## src/rtl/move_scheduler.sv

```systemverilog
// Paced movement command scheduler: manual d-pad FIFO or autonomous requests, one command per tick.
// Optional feature macro MOVE_AUTOREPEAT_EN: a direction held alone re-pushes every REPEAT_TICKS ticks.
module move_scheduler #(
  parameter int TICK_DIV     = 12_500_000,
  parameter int FIFO_DEPTH   = 4,
  parameter int REPEAT_TICKS = 2
) (
  input  logic                          clock_50,
  input  logic                          reset_key,
  input  logic                          mode,
  input  logic                          btn_up,
  input  logic                          btn_down,
  input  logic                          btn_left,
  input  logic                          btn_right,
  input  logic                          btn_start,
  input  logic                          auto_req_valid,
  input  logic [1:0]                    auto_req_dir,
  output logic                          auto_req_ready,
  output logic                          cmd_valid,
  output logic [1:0]                    cmd_dir,
  input  logic                          cmd_ready,
  output logic                          paused,
  output logic [$clog2(FIFO_DEPTH):0]   fifo_count,
  output logic                          overflow,
  output logic [15:0]                   move_count
);
  localparam int TW = (TICK_DIV > 1) ? $clog2(TICK_DIV) : 1;
  localparam int AW = $clog2(FIFO_DEPTH);
  localparam logic [TW-1:0] TICK_LAST = TW'(TICK_DIV - 1);
  localparam logic [AW:0]   FULL_CNT  = (AW+1)'(FIFO_DEPTH);

  typedef enum logic {S_IDLE, S_ISSUE} state_t;

  state_t        state_q;
  logic [TW-1:0] tick_cnt_q, tick_cnt_d;
  logic          tick_pending_q;
  logic [3:0]    btn_q;
  logic          start_q, mode_q, paused_q, overflow_q, cmd_valid_q;
  logic [1:0]    cmd_dir_q;
  logic [15:0]   move_count_q;
  logic [AW-1:0] wr_ptr_q, wr_ptr_d, rd_ptr_q, rd_ptr_d;
  logic [AW:0]   count_q, count_d;
  logic [1:0]    mem_q [FIFO_DEPTH];

  logic [3:0] btn_lvl, btn_rise, push_sel;
  logic       tick_wrap, tick_now, idle_go, mode_chg, pop, load_auto;
  logic       push_req, push_ok, push_drop;
  logic [1:0] push_dir;

  assign btn_lvl    = {btn_right, btn_left, btn_down, btn_up};
  assign btn_rise   = btn_lvl & ~btn_q;
  assign tick_wrap  = (tick_cnt_q == TICK_LAST);
  assign tick_cnt_d = tick_wrap ? '0 : tick_cnt_q + TW'(1);
  // A wrap seen while IDLE loads in the same cycle, so cmd_valid rises one cycle after the wrap.
  assign tick_now   = tick_pending_q | tick_wrap;
  assign idle_go    = (state_q == S_IDLE) & tick_now & ~paused_q;
  assign mode_chg   = mode ^ mode_q;
  assign pop        = idle_go & ~mode & (count_q != '0);
  assign load_auto  = idle_go & mode & auto_req_valid;
  assign auto_req_ready = reset_key & idle_go & mode;

`ifdef MOVE_AUTOREPEAT_EN
  localparam int RW = (REPEAT_TICKS > 1) ? $clog2(REPEAT_TICKS) : 1;
  localparam logic [RW-1:0] RPT_LAST = RW'(REPEAT_TICKS - 1);
  logic [RW-1:0] rpt_cnt_q [4];
  logic [3:0]    held_alone, rpt_hit;

  always_comb begin
    for (int i = 0; i < 4; i++) begin
      held_alone[i] = (btn_lvl == (4'b0001 << i));
      rpt_hit[i]    = held_alone[i] & ~(|btn_rise) & tick_wrap & (rpt_cnt_q[i] == RPT_LAST);
    end
  end

  always_ff @(posedge clock_50 or negedge reset_key) begin
    if (!reset_key) begin
      for (int i = 0; i < 4; i++) rpt_cnt_q[i] <= '0;
    end else begin
      for (int i = 0; i < 4; i++) begin
        if (!held_alone[i] || (|btn_rise)) rpt_cnt_q[i] <= '0;
        else if (tick_wrap) rpt_cnt_q[i] <= rpt_hit[i] ? '0 : rpt_cnt_q[i] + RW'(1);
      end
    end
  end
`else
  logic [3:0] rpt_hit;
  assign rpt_hit = 4'b0000;
`endif

  // Fresh edges outrank repeats; among candidates the lowest direction code wins.
  assign push_sel = (|btn_rise) ? btn_rise : rpt_hit;

  always_comb begin
    push_req = 1'b0;
    push_dir = 2'd0;
    for (int i = 3; i >= 0; i--) begin
      if (push_sel[i]) begin
        push_req = 1'b1;
        push_dir = 2'(i);
      end
    end
  end

  assign push_ok   = push_req & ~mode & ~mode_chg & ((count_q != FULL_CNT) | pop);
  assign push_drop = push_req & ~mode & ~mode_chg & (count_q == FULL_CNT) & ~pop;

  always_comb begin
    wr_ptr_d = wr_ptr_q;
    rd_ptr_d = rd_ptr_q;
    count_d  = count_q;
    if (mode_chg) begin
      wr_ptr_d = '0;
      rd_ptr_d = '0;
      count_d  = '0;
    end else begin
      if (push_ok) wr_ptr_d = wr_ptr_q + AW'(1);
      if (pop)     rd_ptr_d = rd_ptr_q + AW'(1);
      if (push_ok && !pop)      count_d = count_q + (AW+1)'(1);
      else if (pop && !push_ok) count_d = count_q - (AW+1)'(1);
    end
  end

  always_ff @(posedge clock_50) begin
    if (push_ok) mem_q[wr_ptr_q] <= push_dir;
  end

  always_ff @(posedge clock_50 or negedge reset_key) begin
    if (!reset_key) begin
      tick_cnt_q     <= '0;
      tick_pending_q <= 1'b0;
      btn_q          <= '0;
      start_q        <= 1'b0;
      mode_q         <= 1'b0;
      paused_q       <= 1'b0;
      overflow_q     <= 1'b0;
      wr_ptr_q       <= '0;
      rd_ptr_q       <= '0;
      count_q        <= '0;
    end else begin
      tick_cnt_q <= tick_cnt_d;
      if (pop || load_auto) tick_pending_q <= 1'b0;
      else if (tick_wrap)   tick_pending_q <= 1'b1;
      btn_q   <= btn_lvl;
      start_q <= btn_start;
      mode_q  <= mode;
      if (btn_start && !start_q) paused_q <= ~paused_q;
      if (push_drop) overflow_q <= 1'b1;
      wr_ptr_q <= wr_ptr_d;
      rd_ptr_q <= rd_ptr_d;
      count_q  <= count_d;
    end
  end

  always_ff @(posedge clock_50 or negedge reset_key) begin
    if (!reset_key) begin
      state_q      <= S_IDLE;
      cmd_valid_q  <= 1'b0;
      cmd_dir_q    <= 2'd0;
      move_count_q <= 16'd0;
    end else begin
      case (state_q)
        S_IDLE: begin
          if (pop) begin
            cmd_dir_q   <= mem_q[rd_ptr_q];
            cmd_valid_q <= 1'b1;
            state_q     <= S_ISSUE;
          end else if (load_auto) begin
            cmd_dir_q   <= auto_req_dir;
            cmd_valid_q <= 1'b1;
            state_q     <= S_ISSUE;
          end
        end
        S_ISSUE: begin
          if (cmd_ready) begin
            cmd_valid_q  <= 1'b0;
            move_count_q <= move_count_q + 16'd1;
            state_q      <= S_IDLE;
          end
        end
        default: state_q <= S_IDLE;
      endcase
    end
  end

  assign cmd_valid  = cmd_valid_q;
  assign cmd_dir    = cmd_dir_q;
  assign paused     = paused_q;
  assign fifo_count = count_q;
  assign overflow   = overflow_q;
  assign move_count = move_count_q;

endmodule

```

## config.mk

```make
export PLATFORM = ihp-sg13g2
export DESIGN_NAME = move_scheduler
export DESIGN_NICKNAME = d
export VERILOG_FILES = /design/src/rtl/move_scheduler.sv
export SDC_FILE = /design/constraint.sdc
export NUM_CORES = 1
export LEC_CHECK = 0
export BUFFER_PORTS_ARGS = -buffer_cell sg13g2_buf_1
export CAP_MARGIN = 10
export CORE_MARGIN = 20
export CORE_UTILIZATION = 37
export DETAILED_ROUTE_END_ITERATION = 6
export PLACE_DENSITY = 0.65
export SETUP_SLACK_MARGIN = 0.05
export SYNTH_ARGS = -nofsm -noshare
export SYNTH_HDL_FRONTEND = slang
export SYNTH_SLANG_ARGS = --single-unit
export TNS_END_PERCENT = 5
```

## constraint.sdc

```tcl
create_clock -name clock_50 -period 2.9 [get_ports clock_50]
set_input_delay 0.58 -clock clock_50 [delete_from_list [all_inputs] [get_ports clock_50]]
set_output_delay 0.58 -clock clock_50 [all_outputs]
set_load 0.02 [all_outputs]
```

Word level (Yosys, flattened, before mapping)

Memory sizes are Yosys's and may differ from the RTL's.
Cells that the tools add are included.

Latch bits: 0
RAM bits: 8
Bits of input ports: 12
Logic and storage cells: 97
Memories kept: 1
Register bits: 60
Output and inout bits: 25
ROM bits: 0

Order comparisons: 0
Bitwise gates (word level): 23
Equality and inequality tests: 5
Add/sub/neg operators: 6
Reductions and logical operators: 17
Div/mod/pow operators: 0
Shift-type cells: 0
Multipliers: 0
Muxes and demuxes: 31

Memory list:

| memory | words | width | read ports | clocked after memory_dff | write ports | RTL line | RTL |
|---|---|---|---|---|---|---|---|
| mem_q  | 4     | 2     | 1          | 0                        | 1           | 43       | `logic [1:0] mem_q [FIFO_DEPTH];` |

Operator list:

| operator              | number |
|---|---|
| $add 24x1->24 const B | 1 |
| $eq 24x24->1 const B  | 1 |
| $mux 24               | 1 |
| $mux 2                | 10 |
| $add 16x1->16 const B | 1 |
| $mux 1                | 14 |
| $and 1x1->1           | 13 |
| $mux 3                | 3 |
| $reduce_bool 2->1     | 4 |
| $ne 3x3->1 const B    | 2 |
| $reduce_and 2->1      | 3 |
| $reduce_bool 3->1     | 2 |
| $not 1->1             | 5 |
| $add 2x1->2 const B   | 2 |
| $and 4x4->4           | 1 |
| $mux 4                | 1 |
| $not 4->4             | 1 |
| $pmux 1 s2            | 2 |
| $reduce_or 4->1       | 1 |
| $add 3x1->3 const B   | 1 |
| $eq 3x3->1 const B    | 1 |
| $logic_and 1x1->1     | 3 |
| $logic_not 1->1       | 3 |
| $sub 3x1->3 const B   | 1 |
| other kinds (4)       | 5 |

Logic depth before layout (Yosys ltp)

Gate-level depths: netlist (run 1).

Word-level depth: 16
Depth in mapped cells: 7
Mapped depth without buffers: 6

Worst setup path after synthesis (run 1)

No wires, ideal clock.

Path type: input to register
Start point: input cmd_ready
End point: register move_count_q[15] (netlist: move_count[15])
Library setup time: 0.124 ns
Cell stages on the path: 6
Path buffers: 0
Data required time: 2.776 ns
Slack: 1.001 ns
Arrival: 1.774 ns
Path through: and4_1 > nand4_1 > nor4_1 > and4_1 > nand3_1 > xnor2_1

Cells in the longest elaborated chain, start to end: 1

Ends and longest elaborated chain:

| element                           | RTL line | RTL |
|---|---|---|
| start, declared                   | 21       | `input logic cmd_ready,` |
| $reduce_and 2->1 (no source line) | n/a      |  |
| end signal, assigned              | 176      | `move_count_q <= move_count_q + 16'd1;` |
| end, declared                     | 40       | `logic [15:0] move_count_q;` |

Every way passes these cells.
A chain may end at the register's enable or synchronous reset.

Worst setup path in the final report (run 1)

Start point: register tick_cnt_q[9]
End point: output auto_req_ready

Cells in the longest elaborated chain, start to end: 6

Ends and longest elaborated chain:

| element                   | RTL line | RTL |
|---|---|---|
| start, declared           | 35       | `logic [TW-1:0] tick_cnt_q, tick_cnt_d;` |
| start signal, assigned    | 140      | `tick_cnt_q <= tick_cnt_d;` |
| $eq 24x24->1              | 52       | `assign tick_wrap = (tick_cnt_q == TICK_LAST);` |
| $or 1x1->1                | 55       | `assign tick_now = tick_pending_q \| tick_wrap;` |
| $and 1x1->1 (2 in series) | 56       | `assign idle_go = (state_q == S_IDLE) & tick_now & ~paused_q;` |
| $and 1x1->1 (2 in series) | 60       | `assign auto_req_ready = reset_key & idle_go & mode;` |
| end, declared             | 18       | `output logic auto_req_ready,` |

Every way passes these cells.

==> run metrics, run 1 <==
CTS clk-pin slew, worst paths=0.03 ns; clock skew=0.002701 ns; CTS Hold Buffers Added=0; Sink Count=68; setup bufs post-CTS=0; critical path endpoint category=output port; RSZ-0062 raised after global routing=false; Post-Synthesis Cell Area=0.005628 mm²; worst slew pin tran=0.3938 ns; fillcell total=842; DRC viols=0; Final Non-Filler Cells=357; Slew Limit Headroom=84.30%; net load switching power=327.5 µW; Min Clock Period, post-route=2.248 ns; max cap viols=0; total number of vias=2112; status=complete, but fails checks; nets@finish=359; sequential share of the synthesized area=59.19%; PD cells=326.1 mW/mm²; worst skew pair latency=0.33 ns; per-cell routed wire length=23.59 µm; gp weighted congestion=0.4974; maximum buffer depth of the clock tree=2; max-fanout violation count=1; worst-path fanout max=7; n_diodes=0; Taps Inserted=0; H-tree levels=4; Reg area=0.003331 mm²; Pint=1777 µW; die area=0.02668 mm²; failing checks=max-fanout violations; Slew Viols, Final=0; vias in the first global route=2264; critical path launch point type=flop; CTS tree=built; pre-CTS WS=0.7258 ns; Final HPWL DP=6462 µm; Tcrit/Tclk final=77.50%; Tot GR Track Use=4.590%; Post-Synthesis Cells=277; WS Path Type=flop to output port; Ports=37; initial antenna violation count=0; placed insts=328; initial drt markers=57; Seq pwr share=63.1%; Comb pwr share=4.2%; Synth area leaders=dfrbpq_1 59%, xnor2_1 7.0%, mux2_1 5.2%, nor2_1 4.1%, xor2_1 3.9%; total CTS buffers=17; core footprint=0.01440 mm²; Sw Share=15.55%; top cell types by occurrence after synthesis=68 x dfrbpq_1, 32 x nor2_1, 27 x xnor2_1, 23 x nand2_1, 16 x mux2_1; Fmax achieved=444.9 MHz; Setup-failing EPs final=0; global-route wire length before repair=13690 µm; TritonRoute pass-1 iters=4; Peak VDD IR=3.543 mV; syn avg cell area=20.32 µm²; most common cell in the netlist=dfrbpq_1; Hold Vio Cnt, Final=0; Multi-input gate area=0.002215 mm²; Post-DRT Antenna Nets=0; Arr. time, crit path=1.67 ns; Min-Delay Path Class=flop to flop; row count=31; flops & latches, synth=68; die height=163.3 µm; ys flop type=dfrbpq_1; Cell variety after synth=28; Port Buffers=36; Layout area overhead=14.70%; Clock Power Share=32.7%; Die Wd=163.3 µm; Worst EP required=2.32 ns; initial core utilization=39.09%; clock root buffer=buf_4; top cell type's share of synthesized area=59.19%; min setup slack post-route=0.6525 ns; proportion of layout cells with a drive suffix above 1=5.042%; WL final=8421 µm; YS warnings=1; Synth area leader=dfrbpq_1; largest net degree at the start of global routing=17; Static Leak=0.5270 µW; Post-CTS Resized=0; setup TNS=0 ns; Tot Pwr=2105 µW; GRT overflow=0; post-layout util=44.83%; via-per-instance ratio=5.916
flip-flops by register name (all words and copies together) (netlist names):
name            count
rd_ptr_q            2
cmd_dir             2
start_q             1
tick_pending_q      1
move_count         16
state_q             1
wr_ptr_q            2
mode_q              1
tick_cnt_q         24
paused              1
btn_q               4
mem_q               8
fifo_count          3
overflow            1
cmd_valid           1
metrics by stage:
| step | hold slack (ns) | cell area (µm²) |
|---|---|---|
| final | 0.2815 | 6456 |
| after global routing | 0.2980 | 6456 |
| after CTS | 0.2883 | 6456 |
| after detailed placement | 0.2791 | 5998 |
| after global placement | 0.2683 | 5998 |
| after floorplan | 0.2590 | 5679 |
critical path, stage by stage (launching register included):
cell	delay [ns]
dfrbpq_1	0.24
nor4_1	0.16
and3_1	0.18
nand4_1	0.26
a21oi_1	0.21
and3_1	0.16
buf_1	0.12
path summary, 6_finish.rpt:
path	endpoint	slack, ns	cells past startpoint	start
min reg2reg	move_count[15]$_DFFE_PN0P_	0.28	1	move_count[15]$_DFFE_PN0P_
min in group asynchronous	btn_q[1]$_DFF_PN0_	0.46	1	reset_key
max	auto_req_ready	0.65	6	tick_cnt_q[9]$_DFF_PN0_
max in group asynchronous	tick_cnt_q[20]$_DFF_PN0_	1.48	5	reset_key
max reg2reg	mem_q[1][1]$_DFFE_PP_	1.08	6	tick_cnt_q[9]$_DFF_PN0_
min	move_count[15]$_DFFE_PN0P_	0.28	1	move_count[15]$_DFFE_PN0P_
layer usage:
| metal | vias up | wire length (µm) | global-route usage, % |
|---|---|---|---|
| Metal4 | 0 | 89 | 0 |
| Metal1 | 1148 | - | - |
| Metal2 | 949 | 4210 | 10.73 |
| Metal5 | - | 0 | 0 |
| Metal3 | 15 | 4121 | 7.927 |
cells by family (layout without fill, tap and decap cells):
| group | Yosys count | count (layout) | share of synthesized area [%] |
|---|---|---|---|
| muxes | 18 | 18 | 6.512 |
| buffers and inverters | 13 | 86 | 1.322 |
| AOI/OAI and AO/OA | 14 | 14 | 2.418 |
| DFF | 68 | 68 | 59.19 |
| xor gates and xnor gates | 42 | 42 | 10.83 |
| other | 1 | 8 | 0.1289 |
| and+or+nand+nor | 121 | 121 | 19.60 |
cells in the final DEF, fill, tap and decap left out, types with 8 or more instances in the layout:
cell,count
nor2_1,32
buf_1,46
buf_8,16
nand2_1,23
nand3_1,15
nand4_1,9
dfrbpq_1,68
xnor2_1,27
and4_1,8
tiehi,8
xor2_1,15
inv_1,23
mux2_1,16
cell type report:
cell class / instances / area share (%)
Clock buffer: 17 / 6.071
Timing Repair Buffer: 46 / 5.171
Inverter: 11 / 0.9275
Multi-Input combinational cell: 195 / 34.32
Sequential cell: 68 / 51.60
Clock inverter: 12 / 1.012
Tie cell: 8 / 0.8994
power groups by stage:
stage,Sequential (µW),Combinational [µW],Clock [µW]
after global routing,1330,98.5,749
final,1330,88.3,689
after global placement,1340,88.2,0
after floorplan,1340,47.2,0
after CTS,1330,90.5,705
after detailed placement,1340,89.8,0
Power figures use the tool's default switching activity.
==> run 2, diff against run 1 <==
==> constraint.sdc (replaced) <==
create_clock -name clock_50 -period 2.2 [get_ports clock_50]
set_input_delay 0.44 -clock clock_50 [delete_from_list [all_inputs] [get_ports clock_50]]
set_output_delay 0.44 -clock clock_50 [all_outputs]
set_load 0.02 [all_outputs]
==> run 2 against run 1 <==
The flow still finishes with violations (max-fanout violations). Die area unchanged. Register-to-register slack worse by 0.66 ns. Non-clock buffer count up 5. Routed wire length down 2.1%. Worst hold slack worse by 0.083 ns. Core utilization up 0.25 points. Clock skew up 0.00057 ns. Sequential share of layout area down 0.29 points. Clock power up 31%. Sequential power up 32%. Global-route usage about the same. Clock-buffer cell count unchanged.
==> run metrics, run 2 (synthesized netlist as in run 1, its figures left out) <==
Fmax achieved=506.6 MHz; TritonRoute pass-1 iters=4 (unchanged); clock root buffer=buf_4 (unchanged); proportion of layout cells with a drive suffix above 1=4.972% (was 5.042%); GRT overflow=0 (unchanged); Layout area overhead=15.34% (was 14.70%); clock skew=0.003271 ns (was 0.002701 ns); CP top delay family=simple AND/OR/NAND/NOR gates (unchanged); WL Metal4=88 µm (was 89 µm); CTS Hold Buffers Added=0 (unchanged); most frequent cells in the layout=68 x dfrbpq_1, 51 x buf_1, 32 x nor2_1, 27 x xnor2_1 (was 68 x dfrbpq_1, 46 x buf_1, 32 x nor2_1, 27 x xnor2_1); die height=163.3 µm (unchanged); global-route wire length before repair=13540 µm (was 13690 µm); max cap viols=0 (unchanged); Biggest register=tick_cnt_q (unchanged); via-per-instance ratio=5.826 (was 5.916); gp weighted congestion=0.4959 (was 0.4974); pre-CTS WS=0.2838 ns (was 0.7258 ns); row count=31 (unchanged); Metal2 WL=4004 µm (was 4210 µm); PD cells=427.1 mW/mm² (was 326.1 mW/mm²); critical path, cell by cell=and4_1, and2_2, nand4_1, a21oi_1, and3_1, buf_1 (was nor4_1, and3_1, nand4_1, a21oi_1, and3_1, buf_1); Min Clock Period, post-route=1.974 ns; Worst EP required=1.76 ns (was 2.32 ns); min setup slack post-route=0.2260 ns (was 0.6525 ns); CTS tree=built (unchanged); per-cell routed wire length=22.78 µm (was 23.59 µm); worst skew pair latency=0.33 ns (about the same); vias in the first global route=2307 (was 2264); core footprint=0.01440 mm² (unchanged); Metal3 routed WL=4153 µm (was 4121 µm); WL final=8246 µm (was 8421 µm); DRC viols=0 (unchanged); worst-path fanout max=5 (was 7); Sink Count=68 (unchanged); Slew Limit Headroom=84.96% (was 84.30%); Slew Viols, Final=0 (unchanged); failing checks=max-fanout violations (unchanged); Final HPWL DP=6448 µm (was 6462 µm); initial drt markers=64 (was 57); Min-Delay Path Class=primary input to flop (was flop to flop); largest net degree at the start of global routing=17 (unchanged); nets@finish=364 (was 359); WP buf/inv=1 (unchanged); total CTS buffers=17 (unchanged); R2R cell count=7 (was 6); critical path launch point type=flop (unchanged); Static Leak=0.5272 µW (was 0.5270 µW); critical path endpoint category=output port (unchanged); maximum buffer depth of the clock tree=2 (unchanged); H-tree levels=4 (unchanged); Tot GR Track Use=4.545% (was 4.590%); Largest register FFs=24 (unchanged); Arr. time, crit path=1.53 ns (was 1.67 ns); setup TNS=0 ns (unchanged); status=complete, but fails checks (unchanged); total number of vias=2109 (was 2112); CTS clk-pin slew, worst paths=0.03 ns (about the same); Die Wd=163.3 µm (unchanged); Taps Inserted=0 (unchanged); n_diodes=0 (unchanged); Slowest-stage cell, CP=dfrbpq_1 (was nand4_1); hold-critical path depth=1 (unchanged); Hold Vio Cnt, Final=0 (unchanged); max-fanout violation count=1 (unchanged); largest stage delay on the critical path=0.22 ns (was 0.26 ns); initial core utilization=39.09% (unchanged); WS Path Type=flop to output port (unchanged); fillcell total=844 (was 842); Setup-failing EPs final=0 (unchanged); initial antenna violation count=0 (unchanged); Tcrit/Tclk final=89.73%; Port Buffers=36 (unchanged); RSZ-0062 raised after global routing=false (unchanged); critical path depth in cells=6 (unchanged); Peak VDD IR=7.451 mV (was 3.543 mV); worst slew pin tran=0.3772 ns (was 0.3938 ns); Ports=37 (unchanged); die area=0.02668 mm² (unchanged); Post-DRT Antenna Nets=0 (unchanged); commonest non-fill, non-tap cell in the layout=dfrbpq_1 (unchanged); Tot Pwr=2773 µW (was 2105 µW)
-- run 2: metrics by stage --
step / hold WS (ns) / util (%) / cell area [µm²] / cells
after global placement: 0.2691 / 41.86 / 6027 / 332
after detailed placement: 0.2710 / 41.86 / 6027 / 332
after CTS: 0.1816 / 45.04 / 6485 / 361
after floorplan: 0.2590 / - / 5679 / 284
after global routing: 0.1595 / 45.09 / 6492 / 362
final: 0.1981 / 45.09 / 6492 / 362
-- run 2: path summary, 6_finish.rpt --
check	end	from	slack (ns)
worst min-delay path	btn_q[2]$_DFF_PN0_	btn_left	0.20
min in group asynchronous	btn_q[0]$_DFF_PN0_	reset_key	0.46
max in group asynchronous	tick_cnt_q[20]$_DFF_PN0_	reset_key	1.16
worst max-delay path	auto_req_ready	tick_cnt_q[0]$_DFF_PN0_	0.23
worst min register to register	move_count[15]$_DFFE_PN0P_	move_count[15]$_DFFE_PN0P_	0.28
worst max register to register	mem_q[1][1]$_DFFE_PP_	tick_cnt_q[0]$_DFF_PN0_	0.42
-- run 2: final cells by class --
cell class,count,area [µm²],share of cell area (%)
Sequential cell,68,3331,51.31
Timing Repair Buffer,51,370.1,5.702
Multi-Input combinational cell,195,2215,34.13
Inverter,11,59.88,0.9223
Clock inverter,12,65.32,1.006
Tie cell,8,58.06,0.8944
Clock buffer,17,391.9,6.037
-- run 2: per-layer routing --
layer,up-vias,track usage (%),part of all wire (%)
Metal5,-,0,0
Metal4,0,0,1.1
Metal3,31,8.323,50
Metal2,919,10.01,49
Metal1,1159,-,-
-- run 2: timing repair --
item                                    in CTS  in global routing
endpoints found under the setup margin       0                  1
setup buffers                                0                  1
gates resized for setup                      0                  0
-- run 2: power by group --
part           switching, µW  internal [µW]
clock                    340            563
sequential              24.5           1730
combinational           64.2           53.3
total                    429           2340
==> run 3, diff against run 2 <==
--- a/config.mk
+++ b/config.mk
@@ -5,6 +5,7 @@
 export SDC_FILE = /design/constraint.sdc
 export NUM_CORES = 1
 export LEC_CHECK = 0
+export ABC_AREA = 1
 export BUFFER_PORTS_ARGS = -buffer_cell sg13g2_buf_1
 export CAP_MARGIN = 10
 export CORE_MARGIN = 20
==> run 3 against run 2 <==
The flow still finishes with violations (max-fanout violations). Routed wire length up 1.5%. Die area down 1.9%. Total power up 15%. Highest routed layer unchanged.
==> run metrics, run 3 <==
largest stage delay on the critical path=0.21 ns (was 0.22 ns); post-layout util=45.03% (was 45.09%); Slowest-stage cell, CP=dfrbpq_1 (unchanged); PD cells=496.4 mW/mm² (was 427.1 mW/mm²); worst skew pair latency=0.33 ns (about the same); max-fanout violation count=1 (unchanged); total CTS buffers=17 (unchanged); gp weighted congestion=0.5181 (was 0.4959); top cell types by occurrence after synthesis=68 x dfrbpq_1, 36 x inv_1, 34 x nand2_1, 28 x nor2_1 (was 68 x dfrbpq_1, 32 x nor2_1, 27 x xnor2_1, 23 x nand2_1, 16 x mux2_1); Sink Count=68 (unchanged); proportion of layout cells with a drive suffix above 1=8.101% (was 4.972%); Post-DRT Antenna Nets=0 (unchanged); Layout area overhead=16.84% (was 15.34%); placed cell areas=0.005942 mm² (was 0.006027 mm²); sequential share of the synthesized area=60.74% (was 59.19%); row count=31 (unchanged); most common cell in the netlist=dfrbpq_1 (unchanged); Ports=37 (unchanged); WS Path Type=flop to output port (unchanged); crit path from=tick_cnt_q[0]$_DFF_PN0_ (unchanged); Setup-failing EPs final=0 (unchanged); GRT overflow=0 (unchanged); critical path launch point type=flop (unchanged); per-cell routed wire length=21.20 µm (was 22.78 µm); critical path, cell by cell=nand2_2, nor3_2, nand3_1, nor2_2, nor2_2, nor3_2, and3_1, buf_1 (was and4_1, and2_2, nand4_1, a21oi_1, and3_1, buf_1); clock root buffer=buf_4 (unchanged); Port Buffers=36 (unchanged); via-per-instance ratio=5.522 (was 5.826); WP buf/inv=1 (unchanged); Worst EP required=1.76 ns (about the same); CTS clk-pin slew, worst paths=0.03 ns (about the same); flops & latches, synth=68 (unchanged); placed insts=365 (was 332); Seq pwr share=60.9% (was 63.2%); worst slew pin tran=0.2919 ns (was 0.3772 ns); status=complete, but fails checks (unchanged); CP top delay family=simple AND/OR/NAND/NOR gates (unchanged); Slew Viols, Final=0 (unchanged); critical path depth in cells=8 (was 6); die height=161.8 µm (was 163.3 µm); core footprint=0.01423 mm² (was 0.01440 mm²); Post-Layout Inst Area=0.006408 mm² (was 0.006492 mm²); setup TNS=0 ns (unchanged); Sw Share=19.36% (was 15.47%); RSZ-0062 raised after global routing=false (unchanged); Final HPWL DP=6521 µm (was 6448 µm); initial core utilization=38.54% (was 39.09%); ys flop type=dfrbpq_1 (unchanged); Synth area leaders=dfrbpq_1 61%, nand2_1 4.5%, xnor2_1 4.2%, nor2_1 3.7%, inv_1 3.6% (was dfrbpq_1 59%, xnor2_1 7.0%, mux2_1 5.2%, nor2_1 4.1%, xor2_1 3.9%); CTS tree=built (unchanged); Clock Power Share=28.7% (was 32.6%); YS warnings=1 (unchanged); Static Leak=0.5192 µW (was 0.5272 µW); setup slack, reg-to-reg=0.26 ns (was 0.42 ns); WL final=8373 µm (was 8246 µm); Die Wd=161.8 µm (was 163.3 µm); Cell variety after synth=26 (was 28); maximum buffer depth of the clock tree=2 (unchanged); commonest non-fill, non-tap cell in the layout=dfrbpq_1 (unchanged); Taps Inserted=0 (unchanged); Hold Vio Cnt, Final=0 (unchanged); net load switching power=616.0 µW (was 428.8 µW); CP Capture Point=auto_req_ready (unchanged); vias in the first global route=2346 (was 2307); Post-Synthesis Cell Area=0.005485 mm² (was 0.005628 mm²); die area=0.02616 mm² (was 0.02668 mm²); initial antenna violation count=0 (unchanged); Post-Synthesis Cells=302 (was 277); largest net degree at the start of global routing=17 (unchanged); Fmax achieved=515.2 MHz (was 506.6 MHz); Min Clock Period, post-route=1.941 ns (was 1.974 ns); TritonRoute pass-1 iters=4 (unchanged); max cap viols=0 (unchanged); failing checks=max-fanout violations (unchanged); Tot GR Track Use=4.775% (was 4.545%); Synth area leader=dfrbpq_1 (unchanged); Peak VDD IR=4.461 mV (was 7.451 mV); syn avg cell area=18.16 µm² (was 20.32 µm²); critical path endpoint category=output port (unchanged); R2R Path Start=tick_cnt_q[0]$_DFF_PN0_ (unchanged); clock skew=0.003461 ns (was 0.003271 ns); Slew Limit Headroom=88.36% (was 84.96%); Min-Delay Path Class=primary input to flop (unchanged); Pint=2565 µW (was 2343 µW); Worst R2R End=fifo_count[1]$_DFFE_PN0P_ (was mem_q[1][1]$_DFFE_PP_); initial drt markers=76 (was 64); DRC viols=0 (unchanged); Largest register FFs=24 (unchanged); worst-path fanout max=5 (unchanged); n_diodes=0 (unchanged); global-route wire length before repair=14090 µm (was 13540 µm); Arr. time, crit path=1.50 ns (was 1.53 ns); H-tree levels=4 (unchanged); Tcrit/Tclk final=88.23% (was 89.73%); Biggest register=tick_cnt_q (unchanged); top cell type's share of synthesized area=60.74% (was 59.19%); nets@finish=397 (was 364); Final Non-Filler Cells=395 (was 362); total number of vias=2181 (was 2109); Comb pwr share=10.4% (was 4.2%); R2R cell count=16 (was 7); most frequent cells in the layout=68 x dfrbpq_1, 56 x buf_1, 48 x inv_1, 34 x nand2_1, 28 x nor2_1 (was 68 x dfrbpq_1, 51 x buf_1, 32 x nor2_1, 27 x xnor2_1)
run 3: final cells by class:
type / count / area (µm²)
clock buffer: 17 / 391.9
sequential: 68 / 3331
tie: 8 / 58.06
inverter: 37 / 206.8
timing repair buffer: 57 / 415.5
fill: 842 / 7822
clock inverter: 12 / 65.32
multi-input combinational: 196 / 1940
run 3: repair_timing:
action / in CTS / in global routing
endpoints found under the hold margin: 0 / 0
resized for setup: 0 / 0
setup buffers: 0 / 1
endpoints found under the setup margin: 0 / 1
hold buffers: 0 / 0
run 3: metrics by stage:
stage	hold slack, ns	total power (µW)	setup WS, ns
after floorplan	0.2580	2156	0.2060
after global placement	0.2688	2287	0.05583
after detailed placement	0.2729	2295	0.01097
after CTS	0.1946	3211	0.2216
after global routing	0.1771	3307	0.05623
final	0.2056	3181	0.2590
run 3: power by group through the flow:
stage	Clock [µW]	Combinational [µW]	Sequential (µW)
2_1_floorplan	0	158	2000
4_1_cts	931	338	1940
6_report	913	331	1940
3_5_place_dp	0	336	1960
3_3_place_gp	0	333	1950
5_1_grt	985	369	1950
run 3: cell families (layout without fill, tap and decap cells):
logic type | count (synthesis) | after routing | synth area share (%)
AND/OR/NAND/NOR | 129 | 129 | 20.71
XOR/XNOR | 26 | 26 | 6.881
buffers and inverters | 37 | 123 | 3.771
flip-flops | 68 | 68 | 60.74
multiplexers | 4 | 4 | 1.323
other | 1 | 8 | 0.1323
AO/OA/AOI/OAI | 37 | 37 | 6.448
run 3: worst register-to-register path, stage by stage (launching register included):
cell and delay [ns]:
dfrbpq_1 0.21, nand2_2 0.10, nor3_2 0.17, nand3_1 0.14, nor2_2 0.11, nor2_2 0.06, nor3_2 0.13, nand2_2 0.14
inv_4 0.07, nor2_1 0.05, nand2_1 0.05, nand2_2 0.08, o21ai_1 0.16, buf_2 0.12, buf_1 0.08, nand3_1 0.08
o21ai_1 0.05
run 3: how the worst min path moves through the flow:
stage,startpoint,end,slack [ns],cells past startpoint
6_report,btn_right,btn_q[3]$_DFF_PN0_,0.21,1
5_1_grt,btn_start,start_q$_DFF_PN0_,0.18,1
3_3_place_gp,tick_cnt_q[1]$_DFF_PN0_,tick_cnt_q[1]$_DFF_PN0_,0.27,1
4_1_cts,btn_start,start_q$_DFF_PN0_,0.19,1
3_5_place_dp,tick_cnt_q[0]$_DFF_PN0_,tick_cnt_q[0]$_DFF_PN0_,0.27,1
2_1_floorplan,tick_cnt_q[1]$_DFF_PN0_,tick_cnt_q[1]$_DFF_PN0_,0.26,1
run 3: routing by layer:
metal | GRT usage, % | vias up | wire length [µm]
Metal3 | 8.056 | 6 | 3884
Metal5 | 0 | - | 0
Metal2 | 11.42 | 967 | 4474
Metal1 | - | 1208 | -
Metal4 | 0 | 0 | 14
